$ cat config.mk
export PLATFORM = ihp-sg13g2
export DESIGN_NAME = serial_alu_sequencer
export DESIGN_NICKNAME = d
export VERILOG_FILES = /design/src/rtl/serial_alu_sequencer.sv
export SDC_FILE = /design/constraint.sdc
export NUM_CORES = 1
export LEC_CHECK = 0
export BUFFER_PORTS_ARGS = -buffer_cell sg13g2_buf_4
export CAP_MARGIN = 10
export CORE_AREA = 20 20 116 96
export DETAILED_ROUTE_END_ITERATION = 10
export DIE_AREA = 0 0 136 116
export GPL_ROUTABILITY_DRIVEN = 0
export PLACE_DENSITY = 0.91
export REMOVE_ABC_BUFFERS = 1
export SETUP_SLACK_MARGIN = 0.1
export SLEW_MARGIN = 20
export SYNTH_ARGS = -nofsm -noshare
export SYNTH_HDL_FRONTEND = slang
export SYNTH_SLANG_ARGS = --single-unit
$ cat constraint.sdc
create_clock -name clk -period 1 [get_ports clk]
set_clock_uncertainty 0.1 [all_clocks]
set_input_delay 0.2 -clock clk [delete_from_list [all_inputs] [get_ports clk]]
set_output_delay 0.2 -clock clk [all_outputs]
set_load 0.02 [all_outputs]
$ cat src/rtl/serial_alu_sequencer.sv
// Bit-serial ALU sequencer: runs WIDTH-bit add/subtract functions through one
// full-adder slice, LSB first, between two valid/ready handshakes.
module serial_alu_sequencer #(
    parameter int WIDTH = 8
) (
    input  logic             clk,
    input  logic             rst,
    input  logic             in_valid,
    output logic             in_ready,
    input  logic [WIDTH-1:0] in_a,
    input  logic [WIDTH-1:0] in_b,
    input  logic             in_s1,
    input  logic             in_s0,
    input  logic             in_ci,
    output logic             out_valid,
    input  logic             out_ready,
    output logic [WIDTH-1:0] out_h,
    output logic             out_co,
    output logic             busy
);

    localparam int CW = $clog2(WIDTH);
    localparam logic [CW-1:0] LAST = CW'(WIDTH - 1);

    typedef enum logic [1:0] {
        IDLE,
        RUN,
        DONE
    } state_t;

    state_t state;
    state_t next_state;

    logic [WIDTH-1:0] a_reg;
    logic [WIDTH-1:0] b_reg;
    logic [WIDTH-1:0] shift_reg;
    logic [1:0]       sel_reg;
    logic [CW-1:0]    cnt;
    logic             carry;

    logic a_bit;
    logic b_bit;
    logic sum;
    logic cout;
    logic accept;
    logic last_bit;

    always_ff @(posedge clk) begin
        if (rst) begin
            state <= IDLE;
        end else begin
            state <= next_state;
        end
    end

    always_comb begin
        next_state = state;
        in_ready   = 1'b0;
        out_valid  = 1'b0;
        busy       = 1'b0;
        case (state)
            IDLE: begin
                in_ready = 1'b1;
                if (in_valid) begin
                    next_state = RUN;
                end
            end
            RUN: begin
                busy = 1'b1;
                if (cnt == LAST) begin
                    next_state = DONE;
                end
            end
            DONE: begin
                out_valid = 1'b1;
                if (out_ready) begin
                    next_state = IDLE;
                end
            end
            default: next_state = IDLE;
        endcase
    end

    // Operand conditioning: s1s0 = 00 zeroes B, 10 inverts B, 11 inverts A.
    always_comb begin
        a_bit = (sel_reg == 2'b11) ? ~a_reg[0] : a_reg[0];
        case (sel_reg)
            2'b00:   b_bit = 1'b0;
            2'b10:   b_bit = ~b_reg[0];
            default: b_bit = b_reg[0];
        endcase
        sum      = a_bit ^ b_bit ^ carry;
        cout     = (a_bit & b_bit) | (carry & (a_bit ^ b_bit));
        accept   = (state == IDLE) && in_valid;
        last_bit = (cnt == LAST);
    end

    always_ff @(posedge clk) begin
        if (rst) begin
            a_reg     <= '0;
            b_reg     <= '0;
            shift_reg <= '0;
            sel_reg   <= '0;
            cnt       <= '0;
            carry     <= 1'b0;
            out_h     <= '0;
            out_co    <= 1'b0;
        end else if (accept) begin
            // The carry-in select bit is the initial carry for every function.
            a_reg     <= in_a;
            b_reg     <= in_b;
            shift_reg <= '0;
            sel_reg   <= {in_s1, in_s0};
            cnt       <= '0;
            carry     <= in_ci;
        end else if (state == RUN) begin
            a_reg     <= a_reg >> 1;
            b_reg     <= b_reg >> 1;
            shift_reg <= {sum, shift_reg[WIDTH-1:1]};
            carry     <= cout;
            if (last_bit) begin
                out_h  <= {sum, shift_reg[WIDTH-1:1]};
                out_co <= cout;
            end else begin
                cnt <= cnt + CW'(1);
            end
        end
    end

endmodule

* Word-level counts from Yosys, hierarchy flattened *
Cells that the tools add are included.
Widths: inputs -> output; s select.

cells by class
  mux-type cells = 15
  add/subtract/negate cells = 1
  eq/ne operators = 8
  bitwise gates (word level) = 9
  reductions and logical operators = 8

operators by type and width
  cell                 number
  $mux 8               4
  $eq 2x2->1 const B   3
  $mux 1               6
  $mux 2               3
  $ne 2x2->1 const B   3
  $pmux 2 s3           1
  $reduce_and 3->1     2
  $logic_not 2->1      2
  $not 1->1            4
  $add 3x1->3 const B  1
  $eq 3x3->1 const B   1
  $and 1x1->1          2
  $eq 2x1->1 const B   1
  $pmux 1 s2           1
  $reduce_and 2->1     1
  $reduce_bool 2->1    1
  $reduce_or 2->1      1
  $xor 1x1->1          2
  $logic_and 1x1->1    1
  $or 1x1->1           1

word-level totals
  bits of input ports = 23
  word-level logic and storage cells = 50
  register bits = 41

* Logic depth before layout (Yosys ltp) *
Gate-level depths: netlist of the first run.

  depth in word-level cells = 7
  gate-level depth with buffers = 6
  gate-level depth less buffers = 5

* Least setup slack after synthesis of the first run *
OpenSTA, ideal clock, no wires.

  path type = input port to flip-flop
  from = input in_valid
  to = register sel_reg[1]
  data required time = 0.783 ns
  library setup time = 0.117 ns
  slack = 0.045 ns
  buffers on the path = 1
  cell stages on the path = 5
  data arrival time = 0.738 ns
  cell sequence = nor2b_2 buf_8 nor2b_2 mux2_1 and2_1

between the ends
  cells in the longest elaborated chain, start to end = 1

ends and longest elaborated chain
  item                  RTL line  RTL
  start, declared       8         input logic in_valid,
  $logic_and 1x1->1     94        accept = (state == IDLE) && in_valid;
  end signal, assigned  113       sel_reg <= {in_s1, in_s0};
  end, declared         37        logic [1:0] sel_reg;

No other way between the ends.
A chain may end at the register's enable or synchronous reset.

* Worst setup path after layout of the first run *
  from = register sel_reg[0]
  to = register carry

between the ends
  cells in the longest elaborated chain, start to end = 7
  elaborated cells between the ends (all ways) = 11

ends and longest elaborated chain
  item                                  RTL line  RTL
  $eq 2x2->1 (tied with other cells)    87        case (sel_reg)
  $pmux 1 s2 or $mux 1 (tied branches)  87, 86
  $xor 1x1->1                           93        cout = (a_bit & b_bit) | (carry & (a_bit ^ b_bit));
  $and 1x1->1                           93
  $or 1x1->1 (*)                        93
  $mux 1 (*)                            116       end else if (state == RUN) begin
  $mux 1 (*)                            108       end else if (accept) begin
  end signal, assigned                  115       carry <= in_ci;
  end signal, assigned                  120       carry <= cout;
  end, declared                         39        logic carry;

Every way passes the cells marked *; elsewhere a longest branch is shown, timed or not. The select of a mux whose other input is x is not followed.

==> results of run 1 <==
cell families after synthesis:
| group | after synthesis | synth area share, % |
|---|---|---|
| simple gates | 134 | 30.28 |
| compound gates | 48 | 11.55 |
| flops | 40 | 50.94 |
| buf+inv | 23 | 5.330 |
| xor+xnor | 2 | 0.7547 |
| mux | 2 | 0.9434 |
| other cells | 1 | 0.1887 |
worst min-delay path by stage:
stage,endpoint,cells past startpoint,start,slack (ns)
finish,a_reg[2],2,rst,0.05
global placement,out_h[0],2,shift_reg[1],0.18
detailed placement,shift_reg[1],2,shift_reg[1],0.19
floorplan,out_h[0],1,rst,0.15
global route,a_reg[2],2,rst,0.05
CTS,b_reg[3],2,rst,0.05
layout by cell type (no fill, tap or decap):
master / Yosys / final
sg13g2_dfrbpq_1: 40 / 36
sg13g2_mux2_1: 2 / 2
sg13g2_buf_8: 2 / 19
sg13g2_nand3_1: 4 / 4
sg13g2_inv_1: 5 / 5
sg13g2_a21oi_2: 0 / 21
sg13g2_nor2_2: 0 / 8
sg13g2_dfrbpq_2: 0 / 4
sg13g2_nand2_1: 31 / 18
sg13g2_a21o_1: 1 / 1
sg13g2_and4_1: 1 / 1
sg13g2_or2_2: 0 / 2
sg13g2_buf_2: 4 / 13
sg13g2_nand2b_1: 16 / 16
sg13g2_nand2b_2: 1 / 1
sg13g2_inv_4: 0 / 1
sg13g2_nor2b_1: 17 / 16
sg13g2_nor4_1: 14 / 1
sg13g2_nand2_2: 0 / 13
sg13g2_nor4_2: 0 / 13
sg13g2_buf_1: 10 / 17
sg13g2_nor2b_2: 2 / 3
sg13g2_a22oi_1: 3 / 3
sg13g2_nor3_2: 1 / 1
sg13g2_nor2_1: 25 / 17
sg13g2_buf_4: 1 / 42
sg13g2_or2_1: 16 / 14
sg13g2_o21ai_1: 6 / 6
sg13g2_nor3_1: 3 / 3
sg13g2_tiehi: 1 / 40
sg13g2_and2_1: 3 / 3
sg13g2_a21oi_1: 38 / 17
sg13g2_xnor2_1: 2 / 2
cells in the mapped netlist:
master | n | area [um^2]
sg13g2_a21o_1 | 1 | 12.70
sg13g2_a21oi_1 | 38 | 344.7
sg13g2_a22oi_1 | 3 | 32.55
sg13g2_and2_1 | 3 | 27.22
sg13g2_and4_1 | 1 | 14.52
sg13g2_buf_1 | 10 | 72.58
sg13g2_buf_2 | 4 | 36.29
sg13g2_buf_4 | 1 | 14.52
sg13g2_buf_8 | 2 | 47.17
sg13g2_dfrbpq_1 | 40 | 1960
sg13g2_inv_1 | 5 | 27.22
sg13g2_inv_2 | 1 | 7.258
sg13g2_mux2_1 | 2 | 36.29
sg13g2_nand2_1 | 31 | 225.0
sg13g2_nand2b_1 | 16 | 145.2
sg13g2_nand2b_2 | 1 | 14.52
sg13g2_nand3_1 | 4 | 36.29
sg13g2_nor2_1 | 25 | 181.4
sg13g2_nor2b_1 | 17 | 154.2
sg13g2_nor2b_2 | 2 | 25.40
sg13g2_nor3_1 | 3 | 27.22
sg13g2_nor3_2 | 1 | 16.33
sg13g2_nor4_1 | 14 | 152.4
sg13g2_o21ai_1 | 6 | 54.43
sg13g2_or2_1 | 16 | 145.2
sg13g2_tiehi | 1 | 7.258
sg13g2_xnor2_1 | 2 | 29.03
repair_timing:
item | in CTS | in global routing
setup buffers | 9 | 10
pin swaps | 10 | 21
setup endpoints to repair | 40 | 43
resized for setup | 35 | 69
cell type report:
type,instances,share of cell area [%]
tie cells,40,5.176
repair buffers,82,20.83
inverters,6,0.6794
multi-input cells,186,35.91
flip-flops and latches,40,35.07
clock buffers,9,2.329
per-layer routing:
| layer | routed length, um | track usage, % | share of wire (%) |
|---|---|---|---|
| Metal2 | 5353 | 19.54 | 51 |
| Metal4 | 930 | 0.5189 | 8.9 |
| Metal5 | 0 | 0 | 0 |
| Metal3 | 4112 | 10.52 | 40 |
power groups by stage:
| stage | registers (uW) | clock network (uW) | logic (uW) |
|---|---|---|---|
| CTS | 2290 | 696 | 383 |
| finish | 2300 | 721 | 494 |
| floorplan | 2310 | 0 | 171 |
| detailed placement | 2320 | 0 | 321 |
| global route | 2310 | 773 | 526 |
| global placement | 2310 | 0 | 308 |
stage by stage:
stage	setup TNS, ns	area [um^2]	util [%]
after floorplan	-7.901	3959	-
after global placement	-0.2163	4707	68.61
after detailed placement	-0.7234	4707	68.61
after CTS	-0.3284	5102	74.37
after global routing	-2.851	5608	81.75
final	-1.121	5608	81.75
==> implementation parameters, run 1 <==
Parameter                              Value

Setup path
  Critical path data required time    1.02 ns
  Endpoint class of the critical path    flip-flop
  Startpoint of the worst-slack reg-to-reg timing path    sel_reg[0]
  Termination of the worst setup path    carry
  Critical Path Source    sel_reg[0]
  Largest fanout on the critical path    4
  Worst-path cell with the longest stage delay    sg13g2_dfrbpq_1
  Startpoint types    flip-flop
  Critical path buffer and inverter count    1
  Cell-by-cell trace of the critical path    inv_1 -> nor3_1 -> o21ai_1 -> a21oi_1 -> a21o_1
  Data arrival, critical path    1.11 ns
  Terminus of the critical flop-to-flop path    carry
  R2R Setup Slk    -0.1 ns
  Worst path depth    5
  Crit Path Class    reg -> reg
  Max stage delay on crit path    0.25 ns
  Kind of cell adding the most delay to the critical path    compound AO/OA/AOI/OAI gates
  Cells on worst reg2reg path    5

Detailed routing
  Number of nets with antenna violations after detailed routing    0
  Pre-Repair DR Iteration Count    4
  Overall via count from detail_route    2268
  Average routed wire per standard cell    28.64 um
  Via-to-Cell Ratio    6.248
  Final routed wirelength across all metal layers    10400 um
  Detailed-route DRC error count    0
  Number of DRC markers after the initial detailed-route iteration    177

Timing
  Final worst-path cycle share    109.6%
  Setup Viol. Count Final    30
  Worst hold slack    0.05104 ns
  Final Max Slew Viols    0
  Pins over their fanout limit    0
  Clock period minus final worst setup slack    1.096 ns
  Final hold violation count    0
  Worst-margin pin slew    0.2719 ns
  Post-route worst setup slack    -0.09595 ns
  RSZ-0062 raised after global routing    yes
  Maximum frequency from static timing analysis    912.5 MHz
  Relative max-transition margin    89.16%

CTS
  Clock transition time at the flip-flop clock pins of the worst setup and hold paths    0.05 ns
  Htree depth    3
  Number of clock buffers inserted by TritonCTS    9
  CTS tree    done
  Max Root-Sink Buffers    2
  CTS hold repair buffers    0
  Cell at the root of the clock tree    sg13g2_buf_4
  Clock latency reported for the late side of the worst-skew pair    0.23 ns
  Clk sinks    40

Pwr
  Proportion of power drawn by combinational gates    14.0%
  Part of the total power dissipated in the clock network    20.5%
  Cell leakage power    0.1314 uW
  Share of total power in sequential cells    65.5%
  Net switching power    686.1 uW
  Power per Cell Area    627.6 nW/um^2
  Peak ir drop on the vdd network    0.005063 V
  Int Pwr    2834 uW
  Switching share of total power    19.49%
  Overall power consumption    3520 uW

GRT
  Global-route wire length before repair    13000 um
  GRT Util Overall    7.409%
  Initial antenna violation count    0
  Number of global-route vias before repair    2000
  Sum of overflow across all layers after global routing    0
  Maximum number of pins on one net before global-route repair    9

Yosys
  Post-Synthesis Cell Area    3847 um^2
  YS warnings    1
  Synthesized flop and latch total    40
  Part of the Yosys area used for sequential elements    50.94%
  Post-synthesis cell type count    27
  Post-Syn Instances    250
  Mean cell area of the mapped netlist    15.39 um^2

Die
  Floorplan die area    15780 um^2
  I/O pin count    35
  Initial Utilization    56.07%
  Die span in y    116 um
  Horizontal extent of the die    136 um
  Tapcell Cnt    0
  Area of the core    6860 um^2
  Number of rows created at floorplan    19

Finish
  Sequential cell area    1967 um^2
  Area growth from synthesis to final layout    45.80%
  Final cell count without fillers    363
  # diodes    0
  Multi-input gate area    2014 um^2
  Number of inserted filler cells in the final layout    233
  Nets    388
  Layout cell share with drive strength beyond 1    38.84%

Run
  Max-cap violations    0

Placement
  Cell total after placement    335
  Worst-case setup slack after placement    -0.07003 ns
  Final HPWL DP    5619 um
  Total of buffers placed on input and output ports    34

Min path
  Class of the tightest hold or removal check    in -> reg

Run status
  Failing checks    negative setup slack
  Status    finished, violations left
Power figures use the tool's default switching activity.
==> run 2: changes to the inputs <==
--- a/config.mk
+++ b/config.mk
@@ -13,8 +13,9 @@
 export GPL_ROUTABILITY_DRIVEN = 0
 export PLACE_DENSITY = 0.91
 export REMOVE_ABC_BUFFERS = 1
-export SETUP_SLACK_MARGIN = 0.1
+export SETUP_SLACK_MARGIN = 0.05
 export SLEW_MARGIN = 20
 export SYNTH_ARGS = -nofsm -noshare
 export SYNTH_HDL_FRONTEND = slang
 export SYNTH_SLANG_ARGS = --single-unit
+export TNS_END_PERCENT = 30
==> run 2 against run 1 <==
The flow still finishes with violations (negative setup slack); worst hold slack improved by 0.0075 ns; routed wire length fell by 5.5%; cell count fell by 1.7%; die area did not move; critical path depth rose by 1; flip-flop and latch count did not move; via count fell by 4.3%; sequential share of layout area rose by 1.9 points; critical path type unchanged; largest power group unchanged.
==> implementation parameters, run 2 (same netlist as run 1, synthesis figures left out) <==
Parameter                              Value

Run status
  Status    finished, violations left (unchanged)
  Failing checks    negative setup slack (unchanged)

Finish
  Summed area of non-filler cells in the final layout    5314 um^2 (was 5608 um^2)
  Area growth from synthesis to final layout    38.16% (was 45.80%)
  Most frequent standard cell in the layout excluding fill and tap cells    sg13g2_buf_4 (unchanged)
  Layout cell share with drive strength beyond 1    30.25% (was 38.84%)
  Nets    382 (was 388)
  # diodes    0 (unchanged)
  Number of inserted filler cells in the final layout    263 (was 233)
  Commonest cells after routing, fill and taps aside    44 x sg13g2_buf_4, 40 x sg13g2_tiehi, 37 x sg13g2_dfrbpq_1 (was 42 x sg13g2_buf_4, 40 x sg13g2_tiehi, 36 x sg13g2_dfrbpq_1)

Detailed routing
  Via-to-Cell Ratio    6.081 (was 6.248)
  Overall via count from detail_route    2171 (was 2268)
  Pre-Repair DR Iteration Count    4 (unchanged)
  Detail Route Metal3 WL    3729 um (was 4112 um)
  Detailed-route DRC error count    0 (unchanged)
  Final routed wirelength across all metal layers    9828 um (was 10400 um)
  Number of DRC markers after the initial detailed-route iteration    219 (was 177)
  Average routed wire per standard cell    27.53 um (was 28.64 um)
  Detailed-routing wirelength on Metal2    5319 um (was 5353 um)
  Metal4 routed WL    769 um (was 930 um)
  Number of nets with antenna violations after detailed routing    0 (unchanged)

Run
  Max-cap violations    0 (unchanged)

Die
  I/O pin count    35 (unchanged)
  Die span in y    116 um (unchanged)
  Floorplan die area    15780 um^2 (unchanged)
  Area of the core    6860 um^2 (unchanged)
  Horizontal extent of the die    136 um (unchanged)
  Number of rows created at floorplan    19 (unchanged)
  Tapcell Cnt    0 (unchanged)
  Initial Utilization    56.07% (unchanged)

CTS
  Clock latency reported for the late side of the worst-skew pair    0.23 ns (about the same)
  Cell at the root of the clock tree    sg13g2_buf_4 (unchanged)
  Max Root-Sink Buffers    2 (unchanged)
  Clk sinks    40 (unchanged)
  Clock transition time at the flip-flop clock pins of the worst setup and hold paths    0.05 ns (about the same)
  CTS tree    done (unchanged)
  Number of clock buffers inserted by TritonCTS    9 (unchanged)
  Htree depth    3 (unchanged)
  CTS hold repair buffers    0 (unchanged)

Setup path
  Critical Path Source    state[1] (was sel_reg[0])
  Critical path data required time    1.01 ns (was 1.02 ns)
  Worst path depth    6 (was 5)
  Startpoint types    flip-flop (unchanged)
  Dominant cell type by count on the critical path    sg13g2_buf_8
  Largest fanout on the critical path    7 (was 4)
  Cell-by-cell trace of the critical path    nand2b_2 -> buf_8 -> nor2_2 -> buf_8 -> nand3_1 -> nor2b_1 (was inv_1 -> nor3_1 -> o21ai_1 -> a21oi_1 -> a21o_1)
  Kind of cell adding the most delay to the critical path    simple AND/OR/NAND/NOR gates (was compound AO/OA/AOI/OAI gates)
  Startpoint of the worst-slack reg-to-reg timing path    state[1] (was sel_reg[0])
  Max stage delay on crit path    0.20 ns (was 0.25 ns)
  R2R Setup Slk    -0.12 ns (was -0.1 ns)
  Endpoint class of the critical path    flip-flop (unchanged)
  Termination of the worst setup path    out_co (was carry)
  Data arrival, critical path    1.13 ns (was 1.11 ns)
  Terminus of the critical flop-to-flop path    out_co (was carry)
  Crit Path Class    reg -> reg (unchanged)
  Worst-path cell with the longest stage delay    sg13g2_dfrbpq_2 (was sg13g2_dfrbpq_1)
  Critical path buffer and inverter count    2 (was 1)
  Cells on worst reg2reg path    6 (was 5)

Timing
  Pins over their fanout limit    0 (unchanged)
  Clock period minus final worst setup slack    1.120 ns (was 1.096 ns)
  Maximum frequency from static timing analysis    892.7 MHz (was 912.5 MHz)
  Final hold violation count    0 (unchanged)
  RSZ-0062 raised after global routing    yes (unchanged)
  Worst-margin pin slew    0.2392 ns (was 0.2719 ns)
  Relative max-transition margin    90.46% (was 89.16%)
  Final worst-path cycle share    112.0% (was 109.6%)
  Setup Viol. Count Final    34 (was 30)
  Setup_tns    -1.757 ns (was -1.121 ns)
  Post-route worst setup slack    -0.1202 ns (was -0.09595 ns)
  Final Max Slew Viols    0 (unchanged)
  Worst hold slack    0.05854 ns (was 0.05104 ns)

Min path
  Worst hold start    rst (unchanged)
  Class of the tightest hold or removal check    in -> reg (unchanged)

GRT
  Number of global-route vias before repair    1969 (was 2000)
  GRT Util Overall    6.921% (was 7.409%)
  Global-route wire length before repair    12200 um (was 13000 um)
  Initial antenna violation count    0 (unchanged)
  Sum of overflow across all layers after global routing    0 (unchanged)
  Maximum number of pins on one net before global-route repair    9 (unchanged)

Pwr
  Peak ir drop on the vdd network    0.005328 V (was 0.005063 V)
  Cell leakage power    0.1414 uW (was 0.1314 uW)
  Power per Cell Area    644.8 nW/um^2 (was 627.6 nW/um^2)

Placement
  Final HPWL DP    5619 um (unchanged)
  Total of buffers placed on input and output ports    34 (unchanged)
  Placed cell areas    4707 um^2 (unchanged)
-- run 2: repair_timing --
action / CTS / global route
resized for setup: 26 / 38
pin swaps: 3 / 18
setup endpoints to repair: 33 / 42
setup buffers: 6 / 7
-- run 2: metal layers --
metal	vias up	GRT usage (%)	share of wire (%)
Metal5	-	0	0.092
Metal2	1005	17.61	54
Metal4	6	0.1730	7.8
Metal3	121	10.59	38
Metal1	1039	-	-
-- run 2: cell type report --
type	count	area [um^2]	share of cell area, %
inverters	6	38.10	0.7170
multi-input cells	186	1851	34.82
tie cells	40	290.3	5.463
repair buffers	76	1040	19.56
clock buffers	9	130.6	2.458
flip-flops and latches	40	1965	36.98
-- run 2: worst min-delay path by stage --
stage,end,slack [ns],cells after the start
after floorplan,out_h[0],0.15,1
after global placement,out_h[0],0.18,2
after detailed placement,shift_reg[1],0.19,2
after CTS,b_reg[3],0.05,2
after global routing,a_reg[2],0.04,2
final,a_reg[2],0.06,2
-- run 2: where the power goes --
part | total [uW] | internal, uW | switching [uW]
Sequential | 2300 | 2250 | 49.3
Combinational | 429 | 216 | 213
Clock | 698 | 330 | 368
Total | 3430 | 2800 | 630
-- run 2: stage by stage --
step	setup slack (ns)	util, %	std cells	total power [uW]
4_1_cts	-0.03874	73.21	350	3357
6_report	-0.1202	77.47	357	3427
2_1_floorplan	-0.4157	-	272	2482
5_1_grt	-0.1604	77.47	357	3534
3_5_place_dp	-0.07003	68.61	335	2636
3_3_place_gp	-0.03293	68.61	335	2620
==> run 3: changes to the inputs <==
==> constraint.sdc (replaced) <==
create_clock -name clk -period 1.2 [get_ports clk]
set_clock_uncertainty 0.1 [all_clocks]
set_input_delay 0.24 -clock clk [delete_from_list [all_inputs] [get_ports clk]]
set_output_delay 0.24 -clock clk [all_outputs]
set_load 0.02 [all_outputs]
==> run 3 against run 2 <==
The flow now finishes without violations; flip-flop and latch count stayed put; worst hold slack improved by 0.083 ns; power is 20% lower; die area stayed put; sequential power decreased by 17%; critical path depth decreased by 1.
==> implementation parameters, run 3 (same netlist as run 1, synthesis figures left out) <==
Parameter                              Value

Pwr
  Part of the total power dissipated in the clock network    20.5% (was 20.4%)
  Proportion of power drawn by combinational gates    9.7% (was 12.5%)
  Power per Cell Area    570.3 nW/um^2 (was 644.8 nW/um^2)
  Peak ir drop on the vdd network    0.004673 V (was 0.005328 V)
  Cell leakage power    0.1529 uW (was 0.1414 uW)
  Net switching power    462.6 uW (was 630.1 uW)
  Share of total power in sequential cells    69.8% (was 67.1%)
  Int Pwr    2278 uW (was 2796 uW)
  Switching share of total power    16.88% (was 18.39%)

GRT
  Initial antenna violation count    0 (unchanged)
  Metal4 demand-to-capacity share in global routing    0.1153% (was 0.1730%)
  Metal3 layer usage reported by global route    9.233% (was 10.59%)
  Metal2 Usage GRT    18.33% (was 17.61%)
  Number of global-route vias before repair    1862 (was 1969)
  Sum of overflow across all layers after global routing    0 (unchanged)
  Global-route wire length before repair    11920 um (was 12200 um)
  Maximum number of pins on one net before global-route repair    9 (unchanged)
  GRT Util Overall    6.689% (was 6.921%)
  Most Used Layer, Global Route    Metal2 (unchanged)

Setup path
  Largest fanout on the critical path    7 (unchanged)
  Data arrival, critical path    1.08 ns (was 1.13 ns)
  R2R Setup Slk    0.08 ns (was -0.12 ns)
  Endpoint class of the critical path    flip-flop (unchanged)
  Critical path data required time    1.16 ns (was 1.01 ns)
  Critical path buffer and inverter count    2 (unchanged)
  Max stage delay on crit path    0.22 ns (was 0.20 ns)
  Cell-by-cell trace of the critical path    nand2b_2 -> buf_1 -> buf_1 -> nor2_1 -> nor4_1 (was nand2b_2 -> buf_8 -> nor2_2 -> buf_8 -> nand3_1 -> nor2b_1)
  Crit Path Class    reg -> reg (unchanged)
  Dominant cell type by count on the critical path    sg13g2_buf_1 (was sg13g2_buf_8)
  Worst-path cell with the longest stage delay    sg13g2_dfrbpq_2 (unchanged)
  Kind of cell adding the most delay to the critical path    simple AND/OR/NAND/NOR gates (unchanged)
  Startpoint types    flip-flop (unchanged)

Timing
  Final Max Slew Viols    0 (unchanged)
  Relative max-transition margin    92.71% (was 90.46%)
  Worst-margin pin slew    0.1827 ns (was 0.2392 ns)
  Setup Viol. Count Final    0 (was 34)
  Post-route worst setup slack    0.08161 ns (was -0.1202 ns)
  Pins over their fanout limit    0 (unchanged)
  RSZ-0062 raised after global routing    yes (unchanged)
  Final worst-path cycle share    93.20% (was 112.0%)
  Final hold violation count    0 (unchanged)
  Clock period minus final worst setup slack    1.118 ns (was 1.120 ns)
  Maximum frequency from static timing analysis    894.1 MHz (was 892.7 MHz)

CTS
  Cell at the root of the clock tree    sg13g2_buf_4 (unchanged)
  Number of clock buffers inserted by TritonCTS    9 (unchanged)
  Clock transition time at the flip-flop clock pins of the worst setup and hold paths    0.04 ns (was 0.05 ns)
  Htree depth    3 (unchanged)
  Clk sinks    40 (unchanged)
  Clock latency reported for the late side of the worst-skew pair    0.22 ns (was 0.23 ns)
  CTS tree    done (unchanged)
  Max Root-Sink Buffers    2 (unchanged)

Die
  Die span in y    116 um (unchanged)
  Tapcell Cnt    0 (unchanged)
  Horizontal extent of the die    136 um (unchanged)
  Initial Utilization    56.07% (unchanged)
  Number of rows created at floorplan    19 (unchanged)
  I/O pin count    35 (unchanged)
  Area of the core    6860 um^2 (unchanged)
  Floorplan die area    15780 um^2 (unchanged)

Detailed routing
  Number of nets with antenna violations after detailed routing    0 (unchanged)
  Via-to-Cell Ratio    5.538 (was 6.081)
  Overall via count from detail_route    1894 (was 2171)
  Final routed wirelength across all metal layers    7450 um (was 9828 um)
  Detailed-route DRC error count    0 (unchanged)
  Pre-Repair DR Iteration Count    5 (was 4)
  Average routed wire per standard cell    21.78 um (was 27.53 um)
  Number of DRC markers after the initial detailed-route iteration    133 (was 219)

Finish
  Nets    367 (was 382)
  # diodes    0 (unchanged)
  Number of inserted filler cells in the final layout    341 (was 263)
  Most frequent standard cell in the layout excluding fill and tap cells    sg13g2_buf_4 (unchanged)
  Commonest cells after routing, fill and taps aside    43 x sg13g2_buf_4, 40 x sg13g2_tiehi, 38 x sg13g2_a21oi_1, 38 x sg13g2_dfrbpq_1, 31 x sg13g2_nand2_1 (was 44 x sg13g2_buf_4, 40 x sg13g2_tiehi, 37 x sg13g2_dfrbpq_1)
  Layout cell share with drive strength beyond 1    15.50% (was 30.25%)
  Multi-input gate area    1675 um^2 (was 1851 um^2)
  Final cell count without fillers    342 (was 357)
  Area growth from synthesis to final layout    24.95% (was 38.16%)
  Sequential cell area    1963 um^2 (was 1965 um^2)

Run status
  Status    finished clean (was finished, violations left)

Placement
  Total of buffers placed on input and output ports    34 (unchanged)
  Cell total after placement    330 (was 335)
  Final HPWL DP    5782 um (was 5619 um)
  Worst-case setup slack after placement    -0.02044 ns (was -0.07003 ns)

Run
  Max-cap violations    0 (unchanged)

Min path
  Class of the tightest hold or removal check    in -> reg (unchanged)
-- run 3: metrics by stage --
step | setup TNS, ns | area, um^2 | hold WS (ns) | util (%) | total power, uW
global placement | 0 | 4643 | 0.1837 | 67.68 | 2172
CTS | 0 | 4788 | 0.1338 | 69.80 | 2743
global route | 0 | 4806 | 0.1286 | 70.06 | 2830
detailed placement | -0.03921 | 4643 | 0.1874 | 67.68 | 2189
floorplan | -2.582 | 3959 | 0.1665 | - | 2068
finish | 0 | 4806 | 0.1411 | 70.06 | 2741
-- run 3: metal layers --
| layer | wire [um] | share of wire, % |
|---|---|---|
| Metal2 | 4286 | 58 |
| Metal3 | 2820 | 38 |
| Metal5 | 12 | 0.16 |
| Metal4 | 331 | 4.4 |
-- run 3: worst paths after layout --
| path | startpoint | end | cells after the start |
|---|---|---|---|
| min | out_ready | state[1] | 3 |
| min reg2reg | shift_reg[1] | shift_reg[1] | 2 |
| max | state[1] | b_reg[4] | 5 |
| max reg2reg | state[1] | b_reg[4] | 5 |
-- run 3: what timing repair did --
action                                  CTS  global route
pin swaps                                 0             1
setup buffers                             2             1
hold buffers                              0             0
endpoints found under the setup margin    1            25
resized for setup                         0             5
-- run 3: tightest hold or removal path, stage by stage --
cell and delay (ns):
sg13g2_buf_4 0.06, sg13g2_nand2b_1 0.06, sg13g2_a21oi_1 0.06
-- run 3: area by class of cell --
type	instances	area share, %
inverter	6	0.7928
multi-input combinational	186	34.84
timing repair buffer	61	14.76
tie	40	6.040
sequential	40	40.85
clock buffer	9	2.718
-- run 3: power groups by stage --
stage	Combinational [uW]	Clock (uW)	Sequential, uW
floorplan	143	0	1930
global placement	243	0	1930
detailed placement	256	0	1930
CTS	259	572	1910
global route	293	618	1920
finish	266	561	1910
